`src/rtl/pattern_scan_arbiter.sv`:
```
// Purpose: round-robin arbiter that grants one of four byte channels to a shared "bomb" pattern matcher.
// Latency: grant one edge after a request in IDLE; found_pattern one edge after the completing byte.
// Backpressure: ready follows valid of the granted channel in SCAN only; a report stalls the owner until ack.
module pattern_scan_arbiter #(
    parameter logic [31:0] PATTERN  = 32'h626F6D62,
    parameter int unsigned MAX_IDLE = 8
) (
    input  logic        clk,
    input  logic        reset_sync,
    input  logic [3:0]  req,
    input  logic [3:0]  valid,
    input  logic [31:0] data,
    input  logic        ack,
    output logic [3:0]  grant,
    output logic        ready,
    output logic        found_pattern,
    output logic [1:0]  match_chan,
    output logic        timeout,
    output logic [15:0] match_count
);

    typedef enum logic [1:0] {IDLE, SCAN, REPORT} state_t;

    localparam logic [7:0] MAX_IDLE_C = 8'(MAX_IDLE);

    state_t      r_state;
    state_t      w_state_nxt;
    logic [3:0]  r_grant;
    logic [1:0]  r_owner;
    logic [1:0]  r_last_owner;
    logic [31:0] r_shift;
    logic [7:0]  r_idle_cnt;
    logic        r_found;
    logic [1:0]  r_match_chan;
    logic        r_timeout;
    logic [15:0] r_match_count;

    logic [7:0]  w_byte;
    logic [31:0] w_shift_nxt;
    logic        w_vld_g;
    logic        w_req_g;
    logic        w_accept;
    logic        w_match;
    logic        w_idle_hit;
    logic [1:0]  w_pick;
    logic        w_load;
    logic        w_release;
    logic        w_report;
    logic        w_done;

    // Only the owner's lane is visible to the matcher; other channels are ignored here.
    assign w_vld_g     = valid[r_owner];
    assign w_req_g     = req[r_owner];
    assign w_byte      = data[8*r_owner +: 8];
    assign w_accept    = (r_state == SCAN) && w_vld_g;
    assign w_shift_nxt = {r_shift[23:0], w_byte};
    assign w_match     = w_accept && (w_shift_nxt == PATTERN);
    assign w_idle_hit  = (r_state == SCAN) && !w_vld_g && ((r_idle_cnt + 8'd1) == MAX_IDLE_C);

    // Round-robin pick: scan from the farthest candidate to the nearest so the channel right after last_owner wins.
    always_comb begin
        w_pick = r_last_owner;
        for (int k = 4; k >= 1; k--) begin
            if (req[r_last_owner + 2'(k)]) begin
                w_pick = r_last_owner + 2'(k);
            end
        end
    end

    // Next-state decode; a completing match outranks both req drop and idle release.
    always_comb begin
        w_state_nxt = r_state;
        w_load      = 1'b0;
        w_release   = 1'b0;
        w_report    = 1'b0;
        w_done      = 1'b0;
        case (r_state)
            IDLE: begin
                if (|req) begin
                    w_load      = 1'b1;
                    w_state_nxt = SCAN;
                end
            end
            SCAN: begin
                if (w_match) begin
                    w_report    = 1'b1;
                    w_state_nxt = REPORT;
                end else if (w_idle_hit || !w_req_g) begin
                    w_release   = 1'b1;
                    w_state_nxt = IDLE;
                end
            end
            REPORT: begin
                if (ack) begin
                    w_done      = 1'b1;
                    w_state_nxt = IDLE;
                end
            end
            default: w_state_nxt = IDLE;
        endcase
    end

    // FSM state register.
    always_ff @(posedge clk or negedge reset_sync) begin
        if (!reset_sync) r_state <= IDLE;
        else             r_state <= w_state_nxt;
    end

    // Grant, ownership, shift register, idle counter and report registers.
    always_ff @(posedge clk or negedge reset_sync) begin
        if (!reset_sync) begin
            r_grant       <= 4'd0;
            r_owner       <= 2'd0;
            r_last_owner  <= 2'd3;
            r_shift       <= 32'd0;
            r_idle_cnt    <= 8'd0;
            r_found       <= 1'b0;
            r_match_chan  <= 2'd0;
            r_timeout     <= 1'b0;
            r_match_count <= 16'd0;
        end else begin
            r_timeout <= w_release && w_idle_hit;
            if (w_load) begin
                r_grant    <= 4'b0001 << w_pick;
                r_owner    <= w_pick;
                r_shift    <= 32'd0;
                r_idle_cnt <= 8'd0;
            end else if (r_state == SCAN) begin
                if (w_accept) begin
                    r_shift    <= w_shift_nxt;
                    r_idle_cnt <= 8'd0;
                end else begin
                    r_idle_cnt <= r_idle_cnt + 8'd1;
                end
            end
            if (w_release || w_done) begin
                r_grant      <= 4'd0;
                r_last_owner <= r_owner;
            end
            if (w_report) begin
                r_found      <= 1'b1;
                r_match_chan <= r_owner;
                if (r_match_count != 16'hFFFF) r_match_count <= r_match_count + 16'd1;
            end else if (w_done) begin
                r_found <= 1'b0;
            end
        end
    end

    assign grant         = r_grant;
    assign ready         = w_accept;
    assign found_pattern = r_found;
    assign match_chan    = r_match_chan;
    assign timeout       = r_timeout;
    assign match_count   = r_match_count;

endmodule

```
`config.mk`:
```
export PLATFORM = asap7
export DESIGN_NAME = pattern_scan_arbiter
export DESIGN_NICKNAME = d
export VERILOG_FILES = /design/src/rtl/pattern_scan_arbiter.sv
export SDC_FILE = /design/constraint.sdc
export NUM_CORES = 1
export LEC_CHECK = 0
export ABC_AREA = 1
export ABC_CLOCK_PERIOD_IN_PS = 550
export BUFFER_PORTS_ARGS = -buffer_cell BUFx2_ASAP7_75t_R
export CELL_PAD_IN_SITES_DETAIL_PLACEMENT = 1
export CELL_PAD_IN_SITES_GLOBAL_PLACEMENT = 1
export CORE_MARGIN = 3
export CORE_UTILIZATION = 50
export CORNER = TC
export CTS_CLUSTER_SIZE = 10
export DETAILED_ROUTE_END_ITERATION = 8
export GPL_TIMING_DRIVEN = 0
export HOLD_SLACK_MARGIN = 15.0
export PLACE_DENSITY = 0.95
export SLEW_MARGIN = 20
export SYNTH_ARGS = -nofsm -noshare
export SYNTH_HDL_FRONTEND = slang
export SYNTH_SLANG_ARGS = --single-unit
```
`constraint.sdc`:
```
# times in ps, capacitances in fF
create_clock -name clk -period 550 [get_ports clk]
set_input_delay 55 -clock clk [delete_from_list [all_inputs] [get_ports clk]]
set_output_delay 55 -clock clk [all_outputs]
set_load 10 [all_outputs]
```
==> summary.md, run 1 <==
| Metric | Value |
|---|---|
| Design Power | 0.713 mW |
| Final Worst Setup Slack | 153 ps |
| Clock power share | between 10% and 20% |
| Vias in the first global route | around 4,700 |
| Final Critical Period | 397 ps |
| Yosys warning count | 1 |
| H-tree depth | 3 |
| Die width | about 17 µm |
| Die ar. | just over 300 µm² |
| Layout Skew | 4.48 ps |
| Boundary pin count | approximately 70 |
| Sw power | between 0.3 and 0.4 mW |
| Worst Tran Pin Value | approximately 100 ps |
| PD cells | just over 9000 nW/µm² |
| Rel. slew slack | slightly below 70% |
| Dpl ws | roughly 190 ps |
| Max Slew Vio Count | 0 |
| Core footprint | between 100 and 150 µm² |
| Placed Instances | between 700 and 800 |
| Wire length on M3 | about 740 µm |
| Placed Area | 76.5 µm² |
| Hold Violations, Final | 0 |
| Reg power frac | 25.9% |
| Drt pass-1 iters | 4 |
| Static leakage | around 54 nW |
| Vias | around 4,600 |
| Arrival time of the worst setup path | about 340 ps |
| CP Cell Sequence | BUFx6f -> INVx4 -> BUFx12f -> NAND2x1 -> NAND2x2 -> NAND2x1 -> NOR2x1 -> BUFx2 -> BUFx2 |
| FMAX | approximately 2500 MHz |
| # DRC | 0 |
| Largest net degree at the start of global routing | 27 |
| Top Layer Used | M5 |
| Setup TNS | 0 ps |
| CP Class | flop to output pin |
| Crit path largest cell delay | 63 ps |
| Combinational share of power | between 50% and 60% |
| Num CTS Buffers | 9 |
| Post-synth top area cell | DFFASRHQNx1 |
| Starting DRT DRC Count | about 80 |
| Initial Utilization | roughly 52% |
| First-pass GRT wire length | around 2400 µm |
| Crit. End Element | output pin |
| #FFs+latches synth | between 60 and 70 |
| Post-CTS Hold Buffers | 1 |
| Num rows | 41 |
| Reg clk slew, reported paths | approximately 21 ps |
| Fraction of layout cells with a size suffix above 1 | 24.6% |
| Finished Core Util | about 62% |
| Clock Tree Buf Depth | 2 |
| CTS Root Cell | BUFx4 |
| Critical path origin | r_owner[0]$_DFFE_PN0P_ |
| Final nets | between 600 and 700 |
| Tot GR Track Use | under 10% |
| Main area contributors after synthesis | DFFASRHQNx1 (36%), NOR2x1 (9.8%), OAI21x1 (8.8%) |
| IO buf count | 67 |
| Clock Latency Late Sink | roughly 63 ps |
| Final instance area | 78.6 µm² |
| CTS tree | built |
| Synth Instances | between 400 and 500 |
| Routed Antenna Nets | 0 |
| Worst Path Required | approximately 500 ps |
| M4 wire len | roughly 210 µm |
| Period utilization | 72.3% |
| Placer Congestion | between 0.5 and 0.6 |
| # fillers | 971 |
| M2 Routed Length | approximately 510 µm |
| Clk sinks | a little over 60 |
| Synthesized area per cell | roughly 0.13 µm² |
| Share of the yosys chip area belonging to registers | between 30% and 40% |
| Switching power share of the total | 49.8% |
| CP max stage cell | DFFASRHQNx1 |
| Routed len/inst | a little over 2 µm |
| DR vias/cell | between 6 and 7 |
| Die span in y | 17.5 µm |
| Peak VDD IR | 3.10 mV |
| Max FO, Critical Path | 10 |
| Overflow left after global routing | 0 |
| HPWL after DPL | 1250 µm |
| Mapped Area | 65.9 µm² |
| RSZ-0062 raised after global routing | false |
| Critical R2R Launch | r_owner[0]$_DFFE_PN0P_ |
| Synth top area share | 35.6% |
| # setup viols final | 0 |
| CP startpoint kind | flop |
| Layout Area Growth over Synthesis | 19.3% |
| MaxCap Viol Count | 0 |
| Synth cell types | 35 |
| Drt total wl | ~1500 µm |
| Outcome | finished, final reports clean |
| Number of diodes | 0 |
| Internal power | around 0.36 mW |
| Hold WS | approximately 19 ps |
| Finished Layout Cells | around 720 |
| Postcts setup bufs | 0 |
| Post-CTS Resized | 0 |
| Hold crit path type | input pin to asynchronous set/reset pin |
path summary, 6_finish.rpt:
kind	end	slack [ps]	depth (start not counted)
hold reg to reg	r_shift[23]$_DFFE_PN0P_	63	1
min in group clk	r_state[1]$_DFFE_PN0P_	24	3
setup reg to reg	match_count[14]$_DFFE_PN0P_	192	12
hold / removal	match_count[12]$_DFFE_PN0P_	19	2
setup / recovery	ready	153	9
max in group asynchronous	r_last_owner[0]$_DFFE_PN1P_	446	3
placed cells by master, fill, tap and decap left out, drive strengths merged:
master	n
NAND3	11
AO22	11
AOI21	19
XOR2	13
OA21	3
OR3	2
OR4	2
XNOR2	2
AND5	1
OR2	2
OAI22	14
AND4	5
BUF	100
OAI21	50
AO32	5
INV	80
DFFASRHQN	62
NOR2	78
NAND2	65
NOR3	11
AO21	19
TIEHI	62
AND3	7
OA22	1
AND2	16
flip-flops by register name (all words and copies together) (netlist names), 2 cells and up:
signal,count
match_chan,2
r_idle_cnt,8
grant,4
match_count,16
r_owner,2
r_last_owner,2
r_state,2
r_shift,24
cell families after synthesis:
logic type,count (synthesis),synth area share (%)
simple gates,200,31.0
compound gates,122,21.6
buf+inv,94,8.01
flops,62,35.6
xor+xnor,15,3.65
other cells,1,0.0663
cell type report:
class	count	area, µm²	share of cell area [%]
tap	82	2.39	3.04
buffer	15	1.71	2.17
inverter	79	3.57	4.54
timing repair buffer	70	5.54	7.05
multi-input combinational	337	37.1	47.2
sequential	62	23.5	29.9
clock inverter	1	0.0729	0.0927
tie	62	2.71	3.45
clock buffer	15	2.03	2.58
layer usage:
| layer | vias to the layer above | GRT usage (%) |
|---|---|---|
| M1 | 1813 | - |
| M2 | 2589 | 11.6 |
| M3 | 205 | 12.5 |
| M4 | 31 | 3.96 |
| M5 | 0 | 1.50 |
| M6 | 0 | 0 |
| M7 | - | 0 |
synth_stat cells:
| cell type | n |
|---|---|
| AND3x1 | 7 |
| BUFx3 | 4 |
| NAND3x1 | 8 |
| NAND2x1 | 59 |
| AO22x1 | 11 |
| TIEHIx1 | 1 |
| INVx1 | 74 |
| DFFASRHQNx1 | 62 |
| NOR3x2 | 2 |
| OR3x1 | 2 |
| OR4x1 | 2 |
| XOR2x2 | 13 |
| NAND2x2 | 6 |
| XNOR2x2 | 2 |
| OR2x2 | 2 |
| AOI21x1 | 19 |
| NAND3x2 | 3 |
| BUFx12f | 1 |
| AO21x1 | 19 |
| INVx3 | 1 |
| BUFx2 | 5 |
| NOR3x1 | 9 |
| NOR2x1 | 74 |
| AO32x1 | 5 |
| OAI21x1 | 50 |
| AND4x1 | 5 |
| BUFx6f | 5 |
| INVx2 | 3 |
| OAI22x1 | 14 |
| AND2x2 | 16 |
| OA21x2 | 3 |
| OA22x2 | 1 |
| AND5x1 | 1 |
| INVx4 | 1 |
| NOR2x2 | 4 |
power by group through the flow:
stage | Combinational (mW) | Clock, mW | Sequential, mW
floorplan | 0.361 | 0 | 0.181
global placement | 0.404 | 0 | 0.186
detailed placement | 0.414 | 0 | 0.188
CTS | 0.415 | 0.118 | 0.185
global route | 0.435 | 0.122 | 0.188
finish | 0.412 | 0.117 | 0.185
worst max-delay path: cells and delay by family (launching register included):
family,cells,cell delay [ps]
buffers and inverters,5,139
AND/OR/NAND/NOR,4,71
flip-flops,1,63
No activity file was read; power rests on OpenSTA's default activity.
==> run 2, diff against run 1 <==
--- a/config.mk
+++ b/config.mk
@@ -6,18 +6,18 @@
 export NUM_CORES = 1
 export LEC_CHECK = 0
 export ABC_AREA = 1
-export ABC_CLOCK_PERIOD_IN_PS = 550
+export ABC_CLOCK_PERIOD_IN_PS = 390
 export BUFFER_PORTS_ARGS = -buffer_cell BUFx2_ASAP7_75t_R
 export CELL_PAD_IN_SITES_DETAIL_PLACEMENT = 1
 export CELL_PAD_IN_SITES_GLOBAL_PLACEMENT = 1
 export CORE_MARGIN = 3
-export CORE_UTILIZATION = 50
+export CORE_UTILIZATION = 47
 export CORNER = TC
 export CTS_CLUSTER_SIZE = 10
 export DETAILED_ROUTE_END_ITERATION = 8
 export GPL_TIMING_DRIVEN = 0
 export HOLD_SLACK_MARGIN = 15.0
-export PLACE_DENSITY = 0.95
+export PLACE_DENSITY = 0.93
 export SLEW_MARGIN = 20
 export SYNTH_ARGS = -nofsm -noshare
 export SYNTH_HDL_FRONTEND = slang
==> constraint.sdc (replaced) <==
# times in ps, capacitances in fF
create_clock -name clk -period 390 [get_ports clk]
set_input_delay 39 -clock clk [delete_from_list [all_inputs] [get_ports clk]]
set_output_delay 39 -clock clk [all_outputs]
set_load 10 [all_outputs]
==> run 2 against run 1 <==
Against the previous run:
- first-iteration DRC count is 23% higher
- sequential share of layout area is 0.088 points lower
- non-clock buffer count is 4 higher
- largest cell class unchanged
- global-route usage is 0.32 points lower
- worst setup slack worse by 130 ps
- design area is 0.30% higher
- critical path depth stayed put
- final cell count is 0.83% higher
- sequential power is 40% higher
- combinational power is 42% higher
- clock skew is 0.57 ps lower
==> summary.md, run 2 (synthesized netlist as in run 1, its figures left out) <==
| Metric | Value |
|---|---|
| Boundary pin count | 68 (unchanged) |
| CTS tree | built (unchanged) |
| DR vias/cell | 6.26 (was 6.41) |
| Die span in y | 17.8 µm (was 17.5 µm) |
| Arrival time of the worst setup path | 332 ps (was 342 ps) |
| Multi-input gate area | 37.1 µm² (unchanged) |
| Tot GR Track Use | 5.75% (was 6.07%) |
| CP startpoint kind | flop (unchanged) |
| H-tree depth | 3 (unchanged) |
| Die ar. | 318 µm² (was 306 µm²) |
| Vias in the first global route | 4,663 (was 4,686) |
| Starting DRT DRC Count | 97 (was 79) |
| Vias | 4,563 (was 4,638) |
| Setup TNS | 0 ps (unchanged) |
| # setup viols final | 0 (unchanged) |
| FF-to-FF path depth | 11 (was 12) |
| Drt total wl | 1490 µm (about the same) |
| Num rows | 42 (was 41) |
| Max FO, Critical Path | 10 (unchanged) |
| Core footprint | 133 µm² (was 127 µm²) |
| Reg2Reg Setup Slack | 31 ps (was 192 ps) |
| Layout Skew | 3.92 ps (was 4.48 ps) |
| FF/Latch Area | 23.5 µm² (unchanged) |
| Outcome | finished, final reports clean (unchanged) |
| Internal power | 0.499 mW (was 0.358 mW) |
| First-pass GRT wire length | 2380 µm (was 2390 µm) |
| Clock power share | 15.8% (was 16.4%) |
| Postcts setup bufs | 0 (unchanged) |
| CTS Root Cell | BUFx4 (unchanged) |
| FMAX | around 2700 MHz |
| Most frequent cells in the layout | BUFx2 (77), INVx1 (74), NOR2x1 (74) (was INVx1 (74), NOR2x1 (74), BUFx2 (73)) |
| Peak VDD IR | 4.13 mV (was 3.10 mV) |
| RSZ-0062 raised after global routing | false (unchanged) |
| Initial Utilization | 49.4% (was 52.0%) |
| Critical R2R Launch | match_count[0]$_DFFE_PN0P_ (was r_owner[0]$_DFFE_PN0P_) |
| Combinational share of power | 58.4% (was 57.7%) |
| Largest register FFs | 24 (unchanged) |
| Largest net degree at the start of global routing | 25 (was 27) |
| Period utilization | approximately 95% |
| Clk sinks | 62 (unchanged) |
| Max Slew Vio Count | 0 (unchanged) |
| Reg clk slew, reported paths | 21 ps (about the same) |
| Num CTS Buffers | 9 (unchanged) |
| Rel. slew slack | 70.4% (was 68.9%) |
| Worst Path Required | 351 ps (was 495 ps) |
| M4 GRT Util | 3.56% (was 3.96%) |
| Clock Tree Buf Depth | 2 (unchanged) |
| IO buf count | 67 (unchanged) |
| CP Class | flop to output pin (unchanged) |
| Layout Area Growth over Synthesis | 19.6% (was 19.3%) |
| Final Critical Period | between 300 and 400 ps |
| Top reg by flops | r_shift (unchanged) |
| HPWL after DPL | 1250 µm (about the same) |
| Die width | 17.8 µm (was 17.5 µm) |
| Critical R2R Capture | match_count[13]$_DFFE_PN0P_ (was match_count[14]$_DFFE_PN0P_) |
| Routing usage on M3 | 11.7% (was 12.5%) |
| Dpl ws | 25.7 ps (was 188 ps) |
| Clock Latency Late Sink | 63 ps (about the same) |
| Reg power frac | 25.8% (was 25.9%) |
| GR Layer Usage M2 | 11.2% (was 11.6%) |
| Number of diodes | 0 (unchanged) |
| Fraction of layout cells with a size suffix above 1 | 25.1% (was 24.6%) |
| Hold crit path type | input pin to asynchronous set/reset pin (unchanged) |
| Hold Violations, Final | 0 (unchanged) |
| Drt pass-1 iters | 4 (unchanged) |
| Routed len/inst | 2.05 µm (was 2.06 µm) |
| Sw power | 0.506 mW (was 0.356 mW) |
| MaxCap Viol Count | 0 (unchanged) |
| # DRC | 0 (unchanged) |
| Static leakage | 54.2 nW (was 54.1 nW) |
| Worst Tran Pin Value | 94.8 ps (was 99.6 ps) |
| Crit. End Element | output pin (unchanged) |
| Final nets | 683 (was 679) |
| # fillers | 989 (was 971) |
| Final Worst Setup Slack | 19.2 ps (was 153 ps) |
| Commonest non-fill, non-tap cell in the layout | BUFx2 |
| Switching power share of the total | 50.4% (was 49.8%) |
| Overflow left after global routing | 0 (unchanged) |
| Routed Antenna Nets | 0 (unchanged) |
| PD cells | 12,700 nW/µm² (was 9070 nW/µm²) |
| GRT busiest layer | M3 (unchanged) |
| Placer Congestion | 0.529 (was 0.549) |
## run 2: final cells by class
class | instances | area share [%]
sequential | 62 | 29.8
multi-input combinational | 337 | 47.1
clock inverter | 1 | 0.0924
tap | 84 | 3.11
clock buffer | 15 | 2.38
buffer | 15 | 2.18
inverter | 79 | 4.53
timing repair buffer | 74 | 7.41
tie | 62 | 3.44
## run 2: worst max-delay path: stages, from the launching register on
cell	delay, ps
DFFASRHQNx1	64
BUFx6f	29
INVx4	12
BUFx12f	21
NAND2x1	13
NAND2x2	22
NAND2x1	15
NOR2x1	21
BUFx3	32
BUFx3	34
## run 2: timing repair
action	CTS	global route
hold buffers	5	0
resized for setup	0	2
hold endpoints to repair	19	0
setup endpoints to repair	0	1
## run 2: how the worst max path moves through the flow
stage / startpoint / to
after floorplan: match_count[2]$_DFFE_PN0P_ / match_count[10]$_DFFE_PN0P_
after global placement: match_count[0]$_DFFE_PN0P_ / match_count[4]$_DFFE_PN0P_
after detailed placement: match_count[0]$_DFFE_PN0P_ / match_count[13]$_DFFE_PN0P_
after CTS: r_owner[0]$_DFFE_PN0P_ / ready
after global routing: r_owner[0]$_DFFE_PN0P_ / ready
final: r_owner[0]$_DFFE_PN0P_ / ready
## run 2: per-stage QoR
stage / total power [mW] / hold WS (ps) / instance area [µm²] / std cells / util, %
finish: 1.01 / 20.8 / 78.9 / 729 / 59.1
global route: 1.05 / 18.7 / 78.9 / 729 / 59.1
CTS: 1.01 / 18.7 / 78.8 / 729 / 59.1
detailed placement: 0.850 / 55.7 / 76.5 / 708 / 57.3
global placement: 0.834 / 59.1 / 75.9 / 706 / 56.9
floorplan: 0.765 / 12.3 / 68.6 / 555 / -
## run 2: per-layer routing
metal	share of wire (%)	up-vias	wire (µm)
M6	0	0	0
M3	49	209	734
M7	0	-	0
M1	-	1821	-
M5	1.9	0	28
M4	14	31	206
M2	35	2502	524
## run 2: power by group through the flow
stage          logic, mW  registers, mW  clock network (mW)
2_1_floorplan      0.509          0.256                   0
3_3_place_gp       0.571          0.262                   0
3_5_place_dp       0.587          0.263                   0
4_1_cts            0.590          0.260               0.160
5_1_grt            0.618          0.264               0.167
6_report           0.587          0.259               0.159
==> run 3, diff against run 2 <==
--- a/config.mk
+++ b/config.mk
@@ -17,7 +17,7 @@
 export DETAILED_ROUTE_END_ITERATION = 8
 export GPL_TIMING_DRIVEN = 0
 export HOLD_SLACK_MARGIN = 15.0
-export PLACE_DENSITY = 0.93
+export PLACE_DENSITY = 0.84
 export SLEW_MARGIN = 20
 export SYNTH_ARGS = -nofsm -noshare
 export SYNTH_HDL_FRONTEND = slang
==> run 3 against run 2 <==
Against the previous run:
- clock power decreased by 6%
- worst setup slack better by 2.5 ps
- design area decreased by 0.11%
- non-clock buffer count stayed put
- die area unchanged
- maximum frequency up 0.68%
- largest cell class unchanged
- first-iteration DRC count is 15% lower
- clock-buffer cell count decreased by 1
- clock skew down 0.056 ps
- critical path type unchanged
==> summary.md, run 3 (synthesized netlist as in run 1, its figures left out) <==
| Metric | Value |
|---|---|
| Clk sinks | 62 (unchanged) |
| Clock Tree Buf Depth | 2 (unchanged) |
| MaxCap Viol Count | 0 (unchanged) |
| Num CTS Buffers | 9 (unchanged) |
| Drt total wl | 1460 µm (was 1490 µm) |
| # setup viols final | 0 (unchanged) |
| Max FO, Critical Path | 10 (unchanged) |
| Critical path origin | r_owner[0]$_DFFE_PN0P_ (unchanged) |
| M4 wire len | 173 µm (was 206 µm) |
| Final nets | 683 (unchanged) |
| PD cells | 12,600 nW/µm² (was 12,700 nW/µm²) |
| Die width | 17.8 µm (unchanged) |
| Core footprint | 133 µm² (unchanged) |
| Vias | 4,558 (was 4,563) |
| RSZ-0062 raised after global routing | false (unchanged) |
| Postcts setup bufs | 0 (unchanged) |
| End of the worst hold path | r_shift[7]$_DFFE_PN0P_ |
| # DRC | 0 (unchanged) |
| Top reg by flops | r_shift (unchanged) |
| HPWL after DPL | 1220 µm (was 1250 µm) |
| Static leakage | 54.0 nW (was 54.2 nW) |
| Layout Skew | 3.86 ps (was 3.92 ps) |
| Reg2Reg Setup Slack | 30 ps (was 31 ps) |
| Design Power | 0.994 mW (was 1.01 mW) |
| Commonest non-fill, non-tap cell in the layout | BUFx2 (unchanged) |
| Overflow left after global routing | 0 (unchanged) |
| First-pass GRT wire length | 2360 µm (was 2380 µm) |
| FMAX | 2720 MHz (was 2700 MHz) |
| Number of diodes | 0 (unchanged) |
| Cell depth of the worst hold path | 5 |
| Placed Area | 76.5 µm² (unchanged) |
| DR vias/cell | 6.25 (was 6.26) |
| Crit. End Element | output pin (unchanged) |
| Fraction of layout cells with a size suffix above 1 | 25.1% (unchanged) |
| Final Critical Period | 368 ps (was 371 ps) |
| H-tree depth | 3 (unchanged) |
| Setup TNS | 0 ps (unchanged) |
| Max Slew Vio Count | 0 (unchanged) |
| Arrival time of the worst setup path | 329 ps (was 332 ps) |
| Wire length on M3 | 699 µm (was 734 µm) |
| CP startpoint kind | flop (unchanged) |
| Largest net degree at the start of global routing | 27 (was 25) |
| Hold WS | 22.9 ps (was 20.8 ps) |
| Hold path start | data[23] |
| Clock Latency Late Sink | 62 ps (was 63 ps) |
| Hold Violations, Final | 0 (unchanged) |
| Die span in y | 17.8 µm (unchanged) |
| Critical R2R Capture | match_count[13]$_DFFE_PN0P_ (unchanged) |
| Outcome | finished, final reports clean (unchanged) |
| Period utilization | 94.4% (was 95.1%) |
| Tot GR Track Use | 5.62% (was 5.75%) |
| Reg clk slew, reported paths | 21 ps (about the same) |
| Critical R2R Launch | match_count[0]$_DFFE_PN0P_ (unchanged) |
| Vias in the first global route | 4,676 (was 4,663) |
| Peak VDD IR | 4.33 mV (was 4.13 mV) |
| Worst Path Required | 351 ps (about the same) |
| Initial Utilization | 49.4% (unchanged) |
| Starting DRT DRC Count | 82 (was 97) |
| Most frequent cells in the layout | BUFx2 (76), INVx1 (74), NOR2x1 (74) (was BUFx2 (77), INVx1 (74), NOR2x1 (74)) |
| Rel. slew slack | 69.9% (was 70.4%) |
| Finished Core Util | 59.0% (was 59.1%) |
| Die ar. | 318 µm² (unchanged) |
| M2 Routed Length | 528 µm (was 524 µm) |
| CTS Root Cell | BUFx4 (unchanged) |
| Layout Area Growth over Synthesis | 19.5% (was 19.6%) |
| CTS tree | built (unchanged) |
| IO buf count | 67 (unchanged) |
| Largest register FFs | 24 (unchanged) |
| Num rows | 42 (unchanged) |
| Hold crit path type | input pin to flop (was input pin to asynchronous set/reset pin) |
| Routed Antenna Nets | 0 (unchanged) |
| CP Class | flop to output pin (unchanged) |
| Routed len/inst | 2.00 µm (was 2.05 µm) |
| Boundary pin count | 68 (unchanged) |
| Drt pass-1 iters | 4 (unchanged) |
| FF-to-FF path depth | 11 (unchanged) |
| Final instance area | 78.8 µm² (was 78.9 µm²) |
| Placer Congestion | 0.540 (was 0.529) |
| Worst Tran Pin Value | 96.2 ps (was 94.8 ps) |
[run 3: worst max path at each step]
| stage | endpoint | slack (ps) |
|---|---|---|
| final | ready | 22 |
| after global routing | ready | 4 |
| after CTS | ready | 5 |
| after detailed placement | match_count[13]$_DFFE_PN0P_ | 28 |
| after global placement | match_count[13]$_DFFE_PN0P_ | 33 |
| after floorplan | match_count[10]$_DFFE_PN0P_ | 43 |
[run 3: power by group]
group	total [mW]	internal (mW)	switching [mW]	leakage, nW
registers	0.260	0.204	0.0556	9.27
clock network	0.150	0.0820	0.0684	2.32
logic	0.584	0.205	0.379	42.4
total	0.994	0.491	0.503	54.0
[run 3: per-stage QoR]
stage,cells,worst slack [ps]
finish,729,21.7
global placement,706,33.0
CTS,728,4.79
global route,729,4.11
floorplan,555,42.8
detailed placement,708,27.5
[run 3: what timing repair did]
| item | CTS | global route |
|---|---|---|
| setup endpoints to repair | 0 | 1 |
| hold endpoints to repair | 17 | 4 |
| gates resized for setup | 0 | 2 |
| hold buffers | 4 | 1 |
[run 3: per-layer routing]
metal | up-vias | part of all wire (%) | global-route usage (%)
M7 | - | 0 | 0
M6 | 0 | 0 | 0
M5 | 0 | 3.8 | 1.79
M4 | 45 | 12 | 3.47
M3 | 177 | 48 | 11.0
M2 | 2515 | 36 | 11.2
M1 | 1821 | - | -
[run 3: area by class of cell]
type | count | area (µm²)
repair buffers | 74 | 5.85
multi-input cells | 337 | 37.1
plain buffers | 15 | 1.72
tie cells | 62 | 2.71
flip-flops and latches | 62 | 23.5
well taps | 84 | 2.45
fillers | 1004 | 54.7
clock buffers | 14 | 1.72
clock inverters | 2 | 0.146
inverters | 79 | 3.57
[run 3: critical path, cell delays in order, from the launching register on]
cell	delay, ps
DFFASRHQNx1	64
BUFx6f	29
INVx4	11
BUFx12f	20
NAND2x1	13
NAND2x2	22
NAND2x1	13
NOR2x1	23
BUFx3	33
BUFx3	33
